## src/rtl/corr_coeff_ctrl.sv

```systemverilog
// -----------------------------------------------------------------------------
// corr_coeff_ctrl
//
// Purpose:
//    Loads a bank of NUM_COEFF coefficients into an inactive correlator bank.
//    When the load completes, the controller waits for the next frame boundary
//    and then switches the active bank, so the correlator never sees a
//    half-written bank.
//
// Optional feature:
//    CORR_COEFF_CTRL_CHECKSUM_EN - when defined, a 9-bit modulo-512 sum of
//    all loaded beats is kept, and one extra beat is accepted after the last
//    coefficient. The bank is armed only if that beat equals the sum.
//    Otherwise err is set and the active bank is left as it was.
//
// Parameters:
//    NUM_COEFF   coefficients per bank load (1..256)
//
// Ports:
//    clk          in   1  rising-edge clock
//    reset        in   1  synchronous active-high reset
//    load_start   in   1  request to start loading bank load_bank
//    load_bank    in   2  target bank, sampled when load_start is accepted
//    load_valid   in   1  load_data beat valid
//    load_data    in   9  coefficient beat
//    load_ready   out  1  a beat is accepted this cycle
//    frame_sync   in   1  frame-boundary pulse from the correlator
//    coeff_index  out  8  coefficient write address
//    coeff_value  out  9  coefficient write data
//    coeff_write  out  1  coefficient write strobe
//    coeff_sel    out  2  active coefficient bank
//    busy         out  1  controller is not idle
//    done         out  1  pulse in the cycle coeff_sel changes
//    err          out  1  sticky error, cleared by the next accepted load_start
// -----------------------------------------------------------------------------
module corr_coeff_ctrl #(
   parameter int NUM_COEFF = 192
) (
   input  logic       clk,
   input  logic       reset,
   input  logic       load_start,
   input  logic [1:0] load_bank,
   input  logic       load_valid,
   input  logic [8:0] load_data,
   output logic       load_ready,
   input  logic       frame_sync,
   output logic [7:0] coeff_index,
   output logic [8:0] coeff_value,
   output logic       coeff_write,
   output logic [1:0] coeff_sel,
   output logic       busy,
   output logic       done,
   output logic       err
);

   localparam logic [7:0] LAST_IDX = 8'(NUM_COEFF - 1);

   typedef enum logic [1:0] {
      S_IDLE  = 2'd0,
      S_LOAD  = 2'd1,
      S_CHECK = 2'd2,
      S_ARMED = 2'd3
   } state_t;

   state_t     r_state,       w_state_nxt;
   logic [1:0] r_bank,        w_bank_nxt;
   logic [7:0] r_cnt,         w_cnt_nxt;
   logic       r_load_ready,  w_load_ready_nxt;
   logic [7:0] r_coeff_index, w_coeff_index_nxt;
   logic [8:0] r_coeff_value, w_coeff_value_nxt;
   logic       r_coeff_write, w_coeff_write_nxt;
   logic [1:0] r_coeff_sel,   w_coeff_sel_nxt;
   logic       r_busy,        w_busy_nxt;
   logic       r_done,        w_done_nxt;
   logic       r_err,         w_err_nxt;
   logic       w_xfer;
`ifdef CORR_COEFF_CTRL_CHECKSUM_EN
   logic [8:0] r_sum,         w_sum_nxt;
`endif

   // load_ready is registered, so it already reflects whether the current
   // state takes beats.
   assign w_xfer = load_valid && r_load_ready;

   // ---------------------------------------------------------------------------
   // Next-state and next-output logic
   // ---------------------------------------------------------------------------
   always_comb begin
      w_state_nxt       = r_state;
      w_bank_nxt        = r_bank;
      w_cnt_nxt         = r_cnt;
      w_coeff_index_nxt = r_coeff_index;
      w_coeff_value_nxt = r_coeff_value;
      w_coeff_write_nxt = 1'b0;
      w_coeff_sel_nxt   = r_coeff_sel;
      w_done_nxt        = 1'b0;
      w_err_nxt         = r_err;
`ifdef CORR_COEFF_CTRL_CHECKSUM_EN
      w_sum_nxt         = r_sum;
`endif

      case (r_state)
         S_IDLE: begin
            if (load_start) begin
               // The active bank must never be overwritten while in use.
               if (load_bank != r_coeff_sel) begin
                  w_state_nxt = S_LOAD;
                  w_bank_nxt  = load_bank;
                  w_cnt_nxt   = 8'd0;
                  w_err_nxt   = 1'b0;
`ifdef CORR_COEFF_CTRL_CHECKSUM_EN
                  w_sum_nxt   = 9'd0;
`endif
               end else begin
                  w_err_nxt = 1'b1;
               end
            end
         end

         S_LOAD: begin
            if (w_xfer) begin
               w_coeff_write_nxt = 1'b1;
               w_coeff_index_nxt = r_cnt;
               w_coeff_value_nxt = load_data;
               w_cnt_nxt         = r_cnt + 8'd1;
`ifdef CORR_COEFF_CTRL_CHECKSUM_EN
               w_sum_nxt         = r_sum + load_data;
`endif
               if (r_cnt == LAST_IDX) begin
`ifdef CORR_COEFF_CTRL_CHECKSUM_EN
                  w_state_nxt = S_CHECK;
`else
                  w_state_nxt = S_ARMED;
`endif
               end
            end
         end

         S_CHECK: begin
`ifdef CORR_COEFF_CTRL_CHECKSUM_EN
            // The checksum beat is consumed but never written.
            if (w_xfer) begin
               if (load_data == r_sum) begin
                  w_state_nxt = S_ARMED;
               end else begin
                  w_state_nxt = S_IDLE;
                  w_err_nxt   = 1'b1;
               end
            end
`else
            w_state_nxt = S_IDLE;
`endif
         end

         S_ARMED: begin
            // Only pulses seen while already in ARMED trigger the swap; a
            // pulse coinciding with the final beat was evaluated in LOAD.
            if (frame_sync) begin
               w_coeff_sel_nxt = r_bank;
               w_done_nxt      = 1'b1;
               w_state_nxt     = S_IDLE;
            end
         end

         default: begin
            w_state_nxt = S_IDLE;
         end
      endcase

      w_load_ready_nxt = (w_state_nxt == S_LOAD) || (w_state_nxt == S_CHECK);
      w_busy_nxt       = (w_state_nxt != S_IDLE);
   end

   // ---------------------------------------------------------------------------
   // State and control registers
   // ---------------------------------------------------------------------------
   always_ff @(posedge clk) begin
      if (reset) begin
         r_state       <= S_IDLE;
         r_cnt         <= 8'd0;
         r_load_ready  <= 1'b0;
         r_coeff_write <= 1'b0;
         r_coeff_sel   <= 2'd0;
         r_busy        <= 1'b0;
         r_done        <= 1'b0;
         r_err         <= 1'b0;
      end else begin
         r_state       <= w_state_nxt;
         r_cnt         <= w_cnt_nxt;
         r_load_ready  <= w_load_ready_nxt;
         r_coeff_write <= w_coeff_write_nxt;
         r_coeff_sel   <= w_coeff_sel_nxt;
         r_busy        <= w_busy_nxt;
         r_done        <= w_done_nxt;
         r_err         <= w_err_nxt;
      end
   end

   // ---------------------------------------------------------------------------
   // Data registers: qualified by coeff_write or by state, so no reset needed
   // ---------------------------------------------------------------------------
   always_ff @(posedge clk) begin
      r_bank        <= w_bank_nxt;
      r_coeff_index <= w_coeff_index_nxt;
      r_coeff_value <= w_coeff_value_nxt;
`ifdef CORR_COEFF_CTRL_CHECKSUM_EN
      r_sum         <= w_sum_nxt;
`endif
   end

   assign load_ready  = r_load_ready;
   assign coeff_index = r_coeff_index;
   assign coeff_value = r_coeff_value;
   assign coeff_write = r_coeff_write;
   assign coeff_sel   = r_coeff_sel;
   assign busy        = r_busy;
   assign done        = r_done;
   assign err         = r_err;

endmodule

```

## config.mk

```make
export PLATFORM = ihp-sg13g2
export DESIGN_NAME = corr_coeff_ctrl
export DESIGN_NICKNAME = d
export VERILOG_FILES = /design/src/rtl/corr_coeff_ctrl.sv
export SDC_FILE = /design/constraint.sdc
export NUM_CORES = 1
export LEC_CHECK = 0
export ABC_AREA = 1
export BUFFER_PORTS_ARGS = -buffer_cell sg13g2_buf_2
export CAP_MARGIN = 15
export CORE_MARGIN = 20
export CORE_UTILIZATION = 50
export CTS_CLUSTER_DIAMETER = 150
export DETAILED_ROUTE_END_ITERATION = 10
export GPL_TIMING_DRIVEN = 0
export HOLD_SLACK_MARGIN = 0.1
export PLACE_DENSITY = 0.84
export SYNTH_ARGS = -nofsm -noshare
export SYNTH_HDL_FRONTEND = slang
export SYNTH_SLANG_ARGS = --single-unit
export TNS_END_PERCENT = 1
```

## constraint.sdc

```tcl
create_clock -name clk -period 1.34 [get_ports clk]
set_input_delay 0.067 -clock clk [delete_from_list [all_inputs] [get_ports clk]]
set_output_delay 0.067 -clock clk [all_outputs]
set_load 0.05 [all_outputs]
```

# After elaboration in Yosys (flattened, before gate mapping)

Index checks and enable logic that the tools add are counted.

Bitwise logic cells: 2
Reduce and logical (&&, ||, !) cells: 12
Muxes and demuxes: 13
Add/sub/neg operators: 1
Equality and inequality tests: 10

Operator list:

| cell                                                                  | number |
|---|---|
| 8-bit 2-to-1 mux                                                      | 3 |
| 8-bit one-hot mux with 2 select lines                                 | 1 |
| 2-bit 2-to-1 mux                                                      | 5 |
| 8-bit by 1-bit adder with 8-bit output, second input constant         | 1 |
| 8-bit equality test, second input constant                            | 1 |
| 2-bit one-hot mux with 4 select lines                                 | 1 |
| 2-bit equality test, second input constant                            | 3 |
| 2-bit != test, second input constant                                  | 3 |
| 2-bit AND reduction                                                   | 3 |
| 2-bit by 1-bit equality test with 1-bit output, second input constant | 2 |
| 4-bit AND reduction                                                   | 1 |
| 2-bit nonzero test                                                    | 2 |
| 2-bit OR reduction                                                    | 2 |
| 1-bit 2-to-1 mux                                                      | 3 |
| 3-bit AND reduction                                                   | 1 |
| 2-bit zero test                                                       | 1 |
| 2-bit != test                                                         | 1 |
| 1-bit inverter                                                        | 2 |
| 1-bit logical AND                                                     | 1 |
| 1-bit logical OR                                                      | 1 |

Output and inout port bits: 24
Register bits after elaboration: 36

# Logic depth before layout (Yosys ltp)

Gate-level depths: netlist of the first run.

Depth after elaboration: 6
Gate-level depth with buffers: 8

# Worst setup path before layout of the first run

No wires, ideal clock.

Kind: register to register
Start: reg, netlist name busy
End: reg r_coeff_index[1], in the netlist coeff_index[1]
Arrival: 0.991 ns
Clock period less this slack: 1.115 ns
Setup time: 0.123 ns
Path slack: 0.225 ns
Cell stages (with the launch flop): 5
Path buffers: 1
Cells stage by stage: dfrbpq_1 > inv_4 > nor3_2 > buf_8 > mux2_1

RTL lines:

| element                | RTL line | RTL |
|---|---|---|
| end signal: assignment | 204      | `r_coeff_index <= w_coeff_index_nxt;` |
| end: declaration       | 69       | `logic [7:0] r_coeff_index, w_coeff_index_nxt;` |

# Final worst setup path of the first run

Start: reg r_load_ready, in the netlist load_ready
End: reg r_coeff_index[3], in the netlist coeff_index[3]

Word-level cells in the longest chain between the ends: 2

RTL lines:

| element                              | RTL line | RTL |
|---|---|---|
| start: declaration                   | 68       | `logic r_load_ready, w_load_ready_nxt;` |
| start signal: assignment             | 190      | `r_load_ready <= w_load_ready_nxt;` |
| 1-bit logical AND                    | 83       | `assign w_xfer = load_valid && r_load_ready;` |
| 2-bit AND reduction (no source line) | n/a      |  |

Every way passes these cells.
A chain may end at the register's enable or synchronous reset.

==> results by group, run 1 <==
Route
  • Detailed Route Iter0 Violations: 40
  • Vias: 1240
  • DR DRC count: 0
  • WL per Instance: 19.7 um
  • Metal3 Wirelength: 2120 um
  • Antenna viol nets, final: 0
  • Metal2 wire length: 2840 um
  • TritonRoute pass-1 iters: 4
  • Detailed Route WL: 5050 um
  • Routed length on Metal4: 96 um
  • DR vias/cell: 4.82

Power
  • Clock power share: 18.5%
  • Pint: 0.00205 W
  • NetSw: 0.000659 W
  • Sequential share of power: 61.4%
  • Worst VDD drop: 2520 uV
  • Pwr Density: 705 mW/mm^2
  • Lkg Pwr: 118 nW
  • Net switching fraction of the power: 24.3%
  • Logic pwr share: 20.1%

Layout
  • Final nets: 270
  • Antenna cells: 0
  • Synth-to-layout area growth: 36.3%
  • Share of cells above drive strength 1: 23.7%
  • Fillers: 259
  • Post-layout util: 71.5%

STA
  • Post-layout min period: 1.09 ns
  • RSZ-0062 raised after global routing: no
  • FMAX: 915 MHz
  • Slew HR: 88.4%
  • Final-report setup violation count: 0
  • Max-fanout violation count: 0
  • Final period utilization: 81.6%
  • Final Hold Vio Count: 0
  • Max Slew Vio Count: 0
  • Setup_tns: 0 ns
  • Least-Margin Pin Slew: 0.290 ns
  • Worst Skew: 0.00627 ns

Worst setup path
  • Crit-path cells: nand2_2 > nor3_2 > buf_2 > buf_8 > buf_1 > mux2_1
  • CP required: 1.45 ns
  • Max stage delay cell, worst path: dfrbpq_1
  • Startpoint types: flop
  • Crit end category: flop
  • Crit Path Max Fanout: 8
  • CP bufs+invs: 3
  • Path type of the worst setup path: flop to flop
  • WP data arrival: 1.20 ns
  • Largest stage delay, worst path: 0.20 ns
  • Delay-heaviest family, CP: buffers and inverters

Clocking
  • H-tree Lvls: 3
  • CTS tree: done
  • CTS buffer count: 9
  • Later-pin clock latency in the skew report: 0.23 ns
  • Clock Tree Buf Depth: 2
  • CTS resizes: 0
  • CTS clk-pin slew, worst paths: 0.04 ns
  • Clock sink count: 35
  • Clk Tree Root Cell: buf_4

Floorplanning
  • Core Area: 0.00538 mm^2
  • Boundary pin count: 40
  • Die ar.: 0.0133 mm^2
  • Die Ht: 115 um
  • Tapcell Cnt: 0
  • Rows: 19
  • Chip Width: 115 um
  • Starting Density: 52.5%

Synth
  • Cells after synthesis: 150
  • Synth area leader: dfrbpq_1
  • Synth top area cells: dfrbpq_1, mux2_1, nor2_1, nand2_1, a21oi_1
  • Top post-synthesis cells by count: dfrbpq_1, nor2_1, nand2_1
  • FF+latch count, synth: 35
  • Count of cell types in the netlist: 21
  • Synth Cell Area: 0.00282 mm^2
  • Warnings from Yosys: 1
  • Avg Cell Area, Syn: 18.8 um^2
  • Share of the yosys chip area belonging to registers: 60.8%
  • Top-area cell type share of the netlist area: 60.8%
  • Synth Flop Type: dfrbpq_1
  • Top-count cell post-synth: dfrbpq_1

Placed design
  • Post-DP HPWL: 3800 um
  • Port Buffer Count: 39
  • Routability cong.: 0.531

GRT
  • GRT Overall Usage: 5.71%
  • GR Overflow Total: 0
  • Global-route wire length before repair: 7780 um
  • Largest net degree at the start of global routing: 9
  • Vias in the first global route: 1224
  • Initial antenna violation count: 0

Status
  • Outcome: finished, final reports clean

Job
  • Max-Cap Viols: 0

Worst hold path
  • Hold/Removal Path Class: input pin to flop
[sequential cells by signal, summed over array words and instances (netlist names)]
register     cells
r_state          1
load_ready       1
r_cnt            8
coeff_sel        2
coeff_index      8
done             1
err              1
coeff_value      9
r_bank           2
coeff_write      1
busy             1
[final timing paths]
path | endpoint | slack [ns] | startpoint | cells past startpoint
worst max register to register | coeff_index[3] | 0.25 | load_ready | 6
worst min register to register | r_cnt[5] | 0.28 | r_cnt[5] | 2
worst min-delay path | err | 0.17 | load_start | 4
worst max-delay path | coeff_index[3] | 0.25 | load_ready | 6
[worst reg2reg max path: cells and delay by family, from the launching register on]
family        cells  stage delay (ns)
buf+inv           3             0.37
mux               1             0.19
simple gates      2             0.21
flops             1             0.20
[power by group through the flow]
stage / Sequential, W / Clock, W / Combinational (W)
final: 0.00166 / 0.000501 / 0.000546
after global routing: 0.00167 / 0.000563 / 0.000577
after CTS: 0.00166 / 0.000519 / 0.000544
after detailed placement: 0.00168 / 0 / 0.000519
after global placement: 0.00167 / 0 / 0.000512
after floorplan: 0.00191 / 0 / 0.000118
[cells by family (layout without fill, tap and decap cells)]
group | count (synthesis) | in the layout | share of synthesized area [%]
xor gates and xnor gates | 2 | 2 | 1.03
muxes | 12 | 12 | 7.72
other | 1 | 35 | 0.257
buffers and inverters | 17 | 90 | 4.95
and+or+nand+nor | 61 | 61 | 18.0
AOI/OAI and AO/OA | 22 | 22 | 7.27
DFF | 35 | 35 | 60.8
[metal layers]
layer   up-vias  share of wire, %  GRT usage, %
Metal1      694                 -             -
Metal2      525                56          14.7
Metal3       21                42          8.82
Metal4        0               1.9             0
Metal5        -                 0             0
[cell usage in the layout (no fill, tap or decap)]
cell	Yosys	final
dfrbpq_1	35	35
mux2_1	12	12
buf_4	0	9
nand2_1	20	20
nor2_2	1	1
a21oi_2	1	1
buf_8	2	2
and2_1	1	1
nor3_2	2	2
inv_4	2	2
buf_1	0	6
nor2_1	21	21
nor2b_1	4	4
xnor2_1	2	2
nor3_1	1	1
and3_1	1	1
inv_1	13	18
o21ai_1	8	8
nand4_1	1	1
buf_2	0	40
nand2_2	4	4
tiehi	1	35
dlygate4sd3_1	0	13
nand3_1	5	5
a21oi_1	13	13
[final cells by class]
cell class                 count  area [um^2]  area share [%]
clock inverter                 5         27.2           0.708
tie                           35          254            6.61
multi-input combinational     97          960            25.0
timing repair buffer          59          619            16.1
clock buffer                   9          131            3.40
buffer                         2         47.2            1.23
inverter                      15         92.5            2.41
sequential                    35         1710            44.6
[stage by stage]
stage	total power, W	setup slack (ns)	cell area (um^2)	hold WS [ns]	cells
global route	0.00281	0.195	3840	0.165	257
CTS	0.00273	0.0141	3810	0.138	253
floorplan	0.00203	0.225	3070	0.120	184
global placement	0.00218	0.289	3420	0.224	223
detailed placement	0.00220	0.0201	3440	0.235	226
finish	0.00271	0.247	3840	0.174	257
[what timing repair did]
action                                  in CTS  in global routing
setup buffers                                0                  4
hold buffers                                13                  0
endpoints found under the hold margin       16                  0
endpoints found under the setup margin       0                  8
Power figures use the tool's default switching activity.
==> run 2, diff against run 1 <==
- ABC_AREA: 1 -> 0
- clock period: 1.34 -> 1.15 ns (I/O delays scaled with it)
==> run 2 against run 1 <==
  * Worst setup slack worse by 0.17 ns
  * First-iteration DRC count shrank 2.5%
  * Area after synthesis grew 2.0%
  * Sequential share of layout area is 1.7 points lower
  * Critical path depth rose by 2
  * Combinational power is 6.4% lower
  * Cell count decreased by 7.4%
  * Global-route usage about the same
  * Power increased by 9.1%
  * Core utilization rose by 2.5 points
  * Largest power group unchanged
  * Highest routed layer unchanged
==> results by group, run 2 <==
Route
  • DR DRC count: 0 (unchanged)
  • DR vias/cell: 5.10 (+5.6%)
  • TritonRoute pass-1 iters: 4 (unchanged)
  • Detailed Route Iter0 Violations: 39 (-2.5%)
  • Detailed Route WL: 5410 um (+7.0%)
  • Antenna viol nets, final: 0 (unchanged)
  • WL per Instance: 22.7 um (+16%)
  • Vias: 1213 (-2.2%)

Layout
  • Share of cells above drive strength 1: 33.6% (+9.9 points)
  • Fillers: 235 (-9.3%)
  • Antenna cells: 0 (unchanged)
  • Commonest non-fill, non-tap cell in the layout: buf_2
  • Final nets: 251 (-7.0%)
  • Synth-to-layout area growth: 39.2%
  • Multi-input logic area: 0.00102 mm^2 (+5.9%)
  • Commonest non-fill, non-tap cells in the layout: buf_2, tiehi, dfrbpq_1
  • Max reg flops: 9 (unchanged)
  • FF+latch area: 0.00172 mm^2 (+0.21%)
  • Final instance area: 0.00401 mm^2 (+4.2%)

Placed design
  • Routability cong.: 0.532 (+0.36%)
  • Port Buffer Count: 38 (-2.6%)
  • Post-DP Area: 0.00351 mm^2 (+1.8%)
  • Post-DP HPWL: 4030 um (+6.0%)

Synth
  • Simple-Gate Fraction of Synth Area: 13.9% (-4.1 points)
  • Compound-gate portion of the synthesized area: 2.96% (-4.3 points)
  • Main combinational cell family by area after synthesis: multiplexers
  • Cells after synthesis: 124 (-17%)
  • Top-count cell post-synth: dfrbpq_1
  • Xor/xnor share of the synthesized area: 4.04% (+3.0 points)
  • Synth top area cells: dfrbpq_1, mux2_2, xnor2_1, nor3_1, mux2_1
  • Synth Flop Type: dfrbpq_1
  • Synth Cell Area: 0.00288 mm^2 (+2.0%)
  • FF+latch count, synth: 35 (unchanged)
  • Share of the yosys chip area belonging to registers: 59.6% (-1.2 points)
  • Warnings from Yosys: 1 (unchanged)
  • Count of cell types in the netlist: 29 (+38%)
  • Synth area leader: dfrbpq_1
  • Avg Cell Area, Syn: 23.2 um^2 (+23%)
  • Top post-synthesis cells by count: dfrbpq_1, mux2_2, nor3_1
  • Mux share of post-synthesis cell area: 14.3% (+6.6 points)
  • Top-area cell type share of the netlist area: 59.6% (-1.2 points)

STA
  • Final period utilization: 93.3% (+12 points)
  • Max Slew Vio Count: 0 (unchanged)
  • Hold WS: 0.152 ns (-0.0227 ns)
  • Post-layout min period: 1.07 ns (-0.0204 ns)
  • Final Hold Vio Count: 0 (unchanged)
  • Least-Margin Pin Slew: 0.221 ns (-0.0698 ns)
  • RSZ-0062 raised after global routing: no
  • FMAX: 932 MHz (+1.9%)
  • Worst Skew: 0.00476 ns (-0.00151 ns)
  • Setup_tns: 0 ns (unchanged)
  • Max-fanout violation count: 0 (unchanged)
  • Final-report setup violation count: 0 (unchanged)
  • Slew HR: 91.2% (+2.8 points)

Floorplanning
  • Chip Width: 116 um (+0.65%)
  • Die Ht: 116 um (+0.65%)
  • Tapcell Cnt: 0 (unchanged)
  • Rows: 19 (unchanged)
  • Die ar.: 0.0134 mm^2 (+1.3%)
  • Core Area: 0.00541 mm^2 (+0.64%)
  • Starting Density: 53.2% (+0.71 points)
  • Boundary pin count: 40 (unchanged)

Worst hold path
  • Hold Crit Depth: 5 (+1)
  • Hold/Removal Path Class: input pin to flop

GRT
  • Largest net degree at the start of global routing: 9 (unchanged)
  • Vias in the first global route: 1289 (+5.3%)
  • Global-route wire length before repair: 8480 um (+9.0%)
  • GR Overflow Total: 0 (unchanged)
  • GRT Overall Usage: 5.75% (+0.040 points)
  • Initial antenna violation count: 0 (unchanged)

Worst setup path
  • Startpoint types: flop
  • Reg2Reg Setup Slack: 0.08 ns (-0.17 ns)
  • CP required: 1.25 ns (-0.20 ns)
  • WP data arrival: 1.17 ns (-0.03 ns)
  • FF-to-FF path depth: 8 (+2)
  • Crit Path Max Fanout: 8 (unchanged)
  • Max stage delay cell, worst path: dfrbpq_2
  • Path type of the worst setup path: flop to flop
  • Crit end category: flop
  • Worst path most repeated cell: buf_8
  • Largest stage delay, worst path: 0.19 ns (about the same)
  • Crit-path cells: nand2b_1 > buf_8 > buf_8 > nor2_2 > buf_8 > buf_16 > buf_8 > mux2_2

Clocking
  • CTS clk-pin slew, worst paths: 0.04 ns (about the same)
  • CTS buffer count: 9 (unchanged)
  • Clk Tree Root Cell: buf_4
  • Later-pin clock latency in the skew report: 0.22 ns (about the same)
  • Clock sink count: 35 (unchanged)
  • Clock Tree Buf Depth: 2 (unchanged)
  • H-tree Lvls: 3 (unchanged)
  • CTS tree: done

Power
  • Pwr Density: 738 mW/mm^2 (+4.7%)
  • Lkg Pwr: 118 nW (about the same)
  • Tot Pwr: 0.00296 W (+9.1%)
  • Worst VDD drop: 3910 uV (+55%)

Job
  • Max-Cap Viols: 0 (unchanged)

Status
  • Outcome: finished, final reports clean
[run 2: cell types whose count changed after synthesis, sizes merged, moves of 5 or more]
| cell | before | now |
|---|---|---|
| nand2 | 24 | 6 |
| nor2 | 22 | 5 |
| inv | 15 | 4 |
| a21oi | 14 | 4 |
| mux2 | 12 | 21 |
| nor3 | 3 | 12 |
| o21ai | 8 | 1 |
| xnor2 | 2 | 7 |
[run 2: cells by family (layout without fill, tap and decap cells)]
kind of cell | Yosys count | count (layout)
other cells | 1 | 35
flops | 35 | 35
compound gates | 8 | 8
xor+xnor | 8 | 8
simple gates | 41 | 41
buf+inv | 10 | 90
mux | 21 | 21
[run 2: cell type report]
| type | count | share of cell area (%) |
|---|---|---|
| sequential | 35 | 42.9 |
| multi-input combinational | 78 | 25.4 |
| timing repair buffer | 67 | 18.5 |
| tie | 35 | 6.34 |
| clock buffer | 9 | 3.26 |
| buffer | 5 | 2.45 |
| clock inverter | 5 | 0.679 |
| inverter | 4 | 0.543 |
[run 2: report_power, final]
group          internal, W  switching [W]  total [W]
combinational     0.000212       0.000299   0.000511
sequential         0.00181      0.0000419    0.00185
clock             0.000300       0.000292   0.000592
total              0.00232       0.000633    0.00296
[run 2: timing repair]
item	4_1_cts	5_1_grt
gates cloned	0	0
gates resized for setup	12	2
hold endpoints to repair	18	0
hold buffers	14	0
endpoints found under the setup margin	18	9
setup buffers	4	6
pin swaps	1	1
[run 2: routing by layer]
layer | track usage, % | wire [um] | up-vias
Metal1 | - | - | 646
Metal2 | 15.7 | 3140 | 546
Metal3 | 8.24 | 2160 | 21
Metal4 | 0 | 104 | 0
Metal5 | 0 | 0 | -
[run 2: worst paths after layout]
check | endpoint | start
min | err | load_start
max | coeff_index[5] | r_state[1]
max reg2reg | coeff_index[5] | r_state[1]
min reg2reg | coeff_index[2] | coeff_index[2]
[run 2: worst max-delay path, delay by kind of cell (launching register included)]
kind	cells	cell delay, ns
buffers and inverters	5	0.42
muxes	1	0.17
DFF	1	0.19
and+or+nand+nor	2	0.18
[run 2: through the flow]
step | setup WS [ns] | utilization, % | instances
2_1_floorplan | 0.0332 | - | 158
3_3_place_gp | 0.172 | 64.1 | 196
3_5_place_dp | -0.561 | 64.8 | 201
4_1_cts | 0.00415 | 73.4 | 233
5_1_grt | 0.0160 | 74.0 | 238
6_report | 0.0774 | 74.0 | 238
==> run 3, diff against run 2 <==
- CORE_UTILIZATION: 50 -> 53
- PLACE_DENSITY: 0.84 -> 0.88
==> run 3 against run 2 <==
  * Power rose by 0.18%
  * Routed wire length rose by 5.7%
  * Worst hold slack got worse by 0.019 ns
  * Global-route usage rose by 0.89 points
  * Cell count did not move
  * Clock skew fell by 0.00052 ns
  * Sequential power barely moved
  * First-iteration DRC count rose by 120%
  * Die area fell by 3.7%
  * Non-clock buffer count did not move
  * Cell area fell by 0.27%
  * Combinational power barely moved
  * Critical path type unchanged
  * Largest power group unchanged
==> results by group, run 3 (same netlist as run 2, synthesis figures left out) <==
Status
  • Outcome: finished, final reports clean

Layout
  • Max reg flops: 9 (unchanged)
  • Commonest non-fill, non-tap cell in the layout: buf_2
  • Fillers: 166 (-29%)
  • Final nets: 251 (unchanged)
  • Multi-input logic area: 0.00101 mm^2 (-0.36%)
  • Non-Filler Instances: 238 (unchanged)
  • Synth-to-layout area growth: 38.8%
  • Final instance area: 0.00400 mm^2 (-0.27%)
  • FF+latch area: 0.00172 mm^2 (unchanged)
  • Share of cells above drive strength 1: 32.8% (-0.84 points)
  • Commonest non-fill, non-tap cells in the layout: buf_2, tiehi, dfrbpq_1
  • Antenna cells: 0 (unchanged)

Route
  • DR vias/cell: 5.26 (+3.3%)
  • Antenna viol nets, final: 0 (unchanged)
  • TritonRoute pass-1 iters: 4 (unchanged)
  • Detailed Route WL: 5710 um (+5.7%)
  • DR DRC count: 0 (unchanged)
  • Detailed Route Iter0 Violations: 87 (+120%)
  • WL per Instance: 24.0 um (+5.7%)
  • Routed length on Metal4: 190 um (+83%)
  • Metal2 wire length: 3490 um (+11%)
  • Metal3 Wirelength: 2040 um (-5.7%)
  • Vias: 1253 (+3.3%)

Power
  • Pwr Density: 742 mW/mm^2 (+0.45%)
  • Lkg Pwr: 99.3 nW (-16%)
  • Worst VDD drop: 6820 uV (+74%)

GRT
  • Initial antenna violation count: 0 (unchanged)
  • Largest net degree at the start of global routing: 9 (unchanged)
  • GR Overflow Total: 0 (unchanged)
  • Vias in the first global route: 1286 (-0.23%)
  • Global-route wire length before repair: 8940 um (+5.4%)
  • GRT Overall Usage: 6.63% (+0.89 points)

STA
  • Setup_tns: 0 ns (unchanged)
  • Max-fanout violation count: 0 (unchanged)
  • Final-report setup violation count: 0 (unchanged)
  • Slew HR: 90.4% (-0.79 points)
  • Least-Margin Pin Slew: 0.241 ns (+0.0199 ns)
  • Final period utilization: 96.6% (+3.3 points)
  • Final Hold Vio Count: 0 (unchanged)
  • FMAX: 900 MHz (-3.4%)
  • Post-layout min period: 1.11 ns (+0.0382 ns)
  • Worst Skew: 0.00425 ns (-0.000516 ns)
  • Final setup margin: 0.0393 ns (-0.0382 ns)
  • Hold WS: 0.132 ns (-0.0192 ns)
  • Max Slew Vio Count: 0 (unchanged)

Clocking
  • Later-pin clock latency in the skew report: 0.22 ns (about the same)
  • CTS tree: done
  • CTS buffer count: 9 (unchanged)
  • Clock Tree Buf Depth: 2 (unchanged)
  • CTS clk-pin slew, worst paths: 0.04 ns (about the same)
  • Clk Tree Root Cell: buf_4
  • H-tree Lvls: 3 (unchanged)
  • Clock sink count: 35 (unchanged)

Worst setup path
  • Crit end category: flop
  • Path type of the worst setup path: flop to flop
  • CP required: 1.25 ns (about the same)
  • Max stage delay cell, worst path: dfrbpq_2
  • Largest stage delay, worst path: 0.21 ns (+0.02 ns)
  • WP data arrival: 1.21 ns (+0.04 ns)
  • Crit-path cells: buf_1 > nor3_2 > and2_1 > buf_4 > buf_2 > mux2_1
  • Crit Path Max Fanout: 8 (unchanged)
  • Startpoint types: flop

Placed design
  • Worst slack, placed: -0.554 ns (+0.00700 ns)
  • Post-DP Area: 0.00351 mm^2 (unchanged)
  • Inst Count DP: 201 (unchanged)
  • Routability cong.: 0.484 (-9.2%)
  • Post-DP HPWL: 4110 um (+1.9%)
  • Port Buffer Count: 38 (unchanged)

Floorplanning
  • Tapcell Cnt: 0 (unchanged)
  • Die ar.: 0.0129 mm^2 (-3.7%)
  • Rows: 18 (-1)
  • Starting Density: 57.6% (+4.4 points)
  • Boundary pin count: 40 (unchanged)
  • Core Area: 0.00500 mm^2 (-7.7%)
  • Chip Width: 114 um (-1.9%)
  • Die Ht: 114 um (-1.9%)

Job
  • Max-Cap Viols: 0 (unchanged)

Worst hold path
  • Hold/Removal Path Class: input pin to flop
-- run 3: cell count changes in the layout (fill, tap and decap cells not counted) --
cell / previous run / this run
buf_4: 11 / 10
nand2_1: 4 / 5
nand2_2: 2 / 1
buf_1: 12 / 13
-- run 3: metrics by stage --
| step | total power, W | utilization [%] |
|---|---|---|
| after floorplan | 0.00219 | - |
| after global placement | 0.00232 | 69.4 |
| after detailed placement | 0.00234 | 70.2 |
| after CTS | 0.00296 | 79.6 |
| after global routing | 0.00306 | 80.0 |
| final | 0.00296 | 80.0 |
-- run 3: worst paths after layout --
kind	startpoint	slack (ns)	cells past startpoint	to
max	busy	0.04	6	r_bank[1]
min	load_start	0.13	5	err
max reg2reg	busy	0.04	6	r_bank[1]
min reg2reg	r_bank[0]	0.33	1	r_bank[0]
-- run 3: layout make-up --
type | count | share of cell area (%)
flip-flops and latches | 35 | 43.0
multi-input cells | 78 | 25.3
repair buffers | 67 | 18.3
tie cells | 35 | 6.36
clock buffers | 9 | 3.27
plain buffers | 5 | 2.45
clock inverters | 5 | 0.681
inverters | 4 | 0.545
-- run 3: per-layer routing --
layer	up-vias	part of all wire [%]	global-route usage (%)
Metal5	-	0	0
Metal4	2	3.3	0.0379
Metal3	36	36	8.61
Metal2	569	61	19.3
Metal1	646	-	-
-- run 3: power by group --
group	internal, W	total (W)	switching [W]
Combinational	0.000211	0.000514	0.000304
Clock	0.000299	0.000587	0.000288
Sequential	0.00181	0.00186	0.0000488
Total	0.00232	0.00296	0.000640
-- run 3: critical path, delay by kind of cell (launching register included) --
kind                   cells  cell delay (ns)
buffers and inverters      3             0.30
multiplexers               1             0.18
AND/OR/NAND/NOR            2             0.30
flip-flops                 1             0.21
-- run 3: what timing repair did --
action	4_1_cts	5_1_grt
setup buffers	4	6
hold buffers	14	0
pin swaps	1	1
setup endpoints to repair	18	9
resized for setup	12	0
endpoints found under the hold margin	18	0
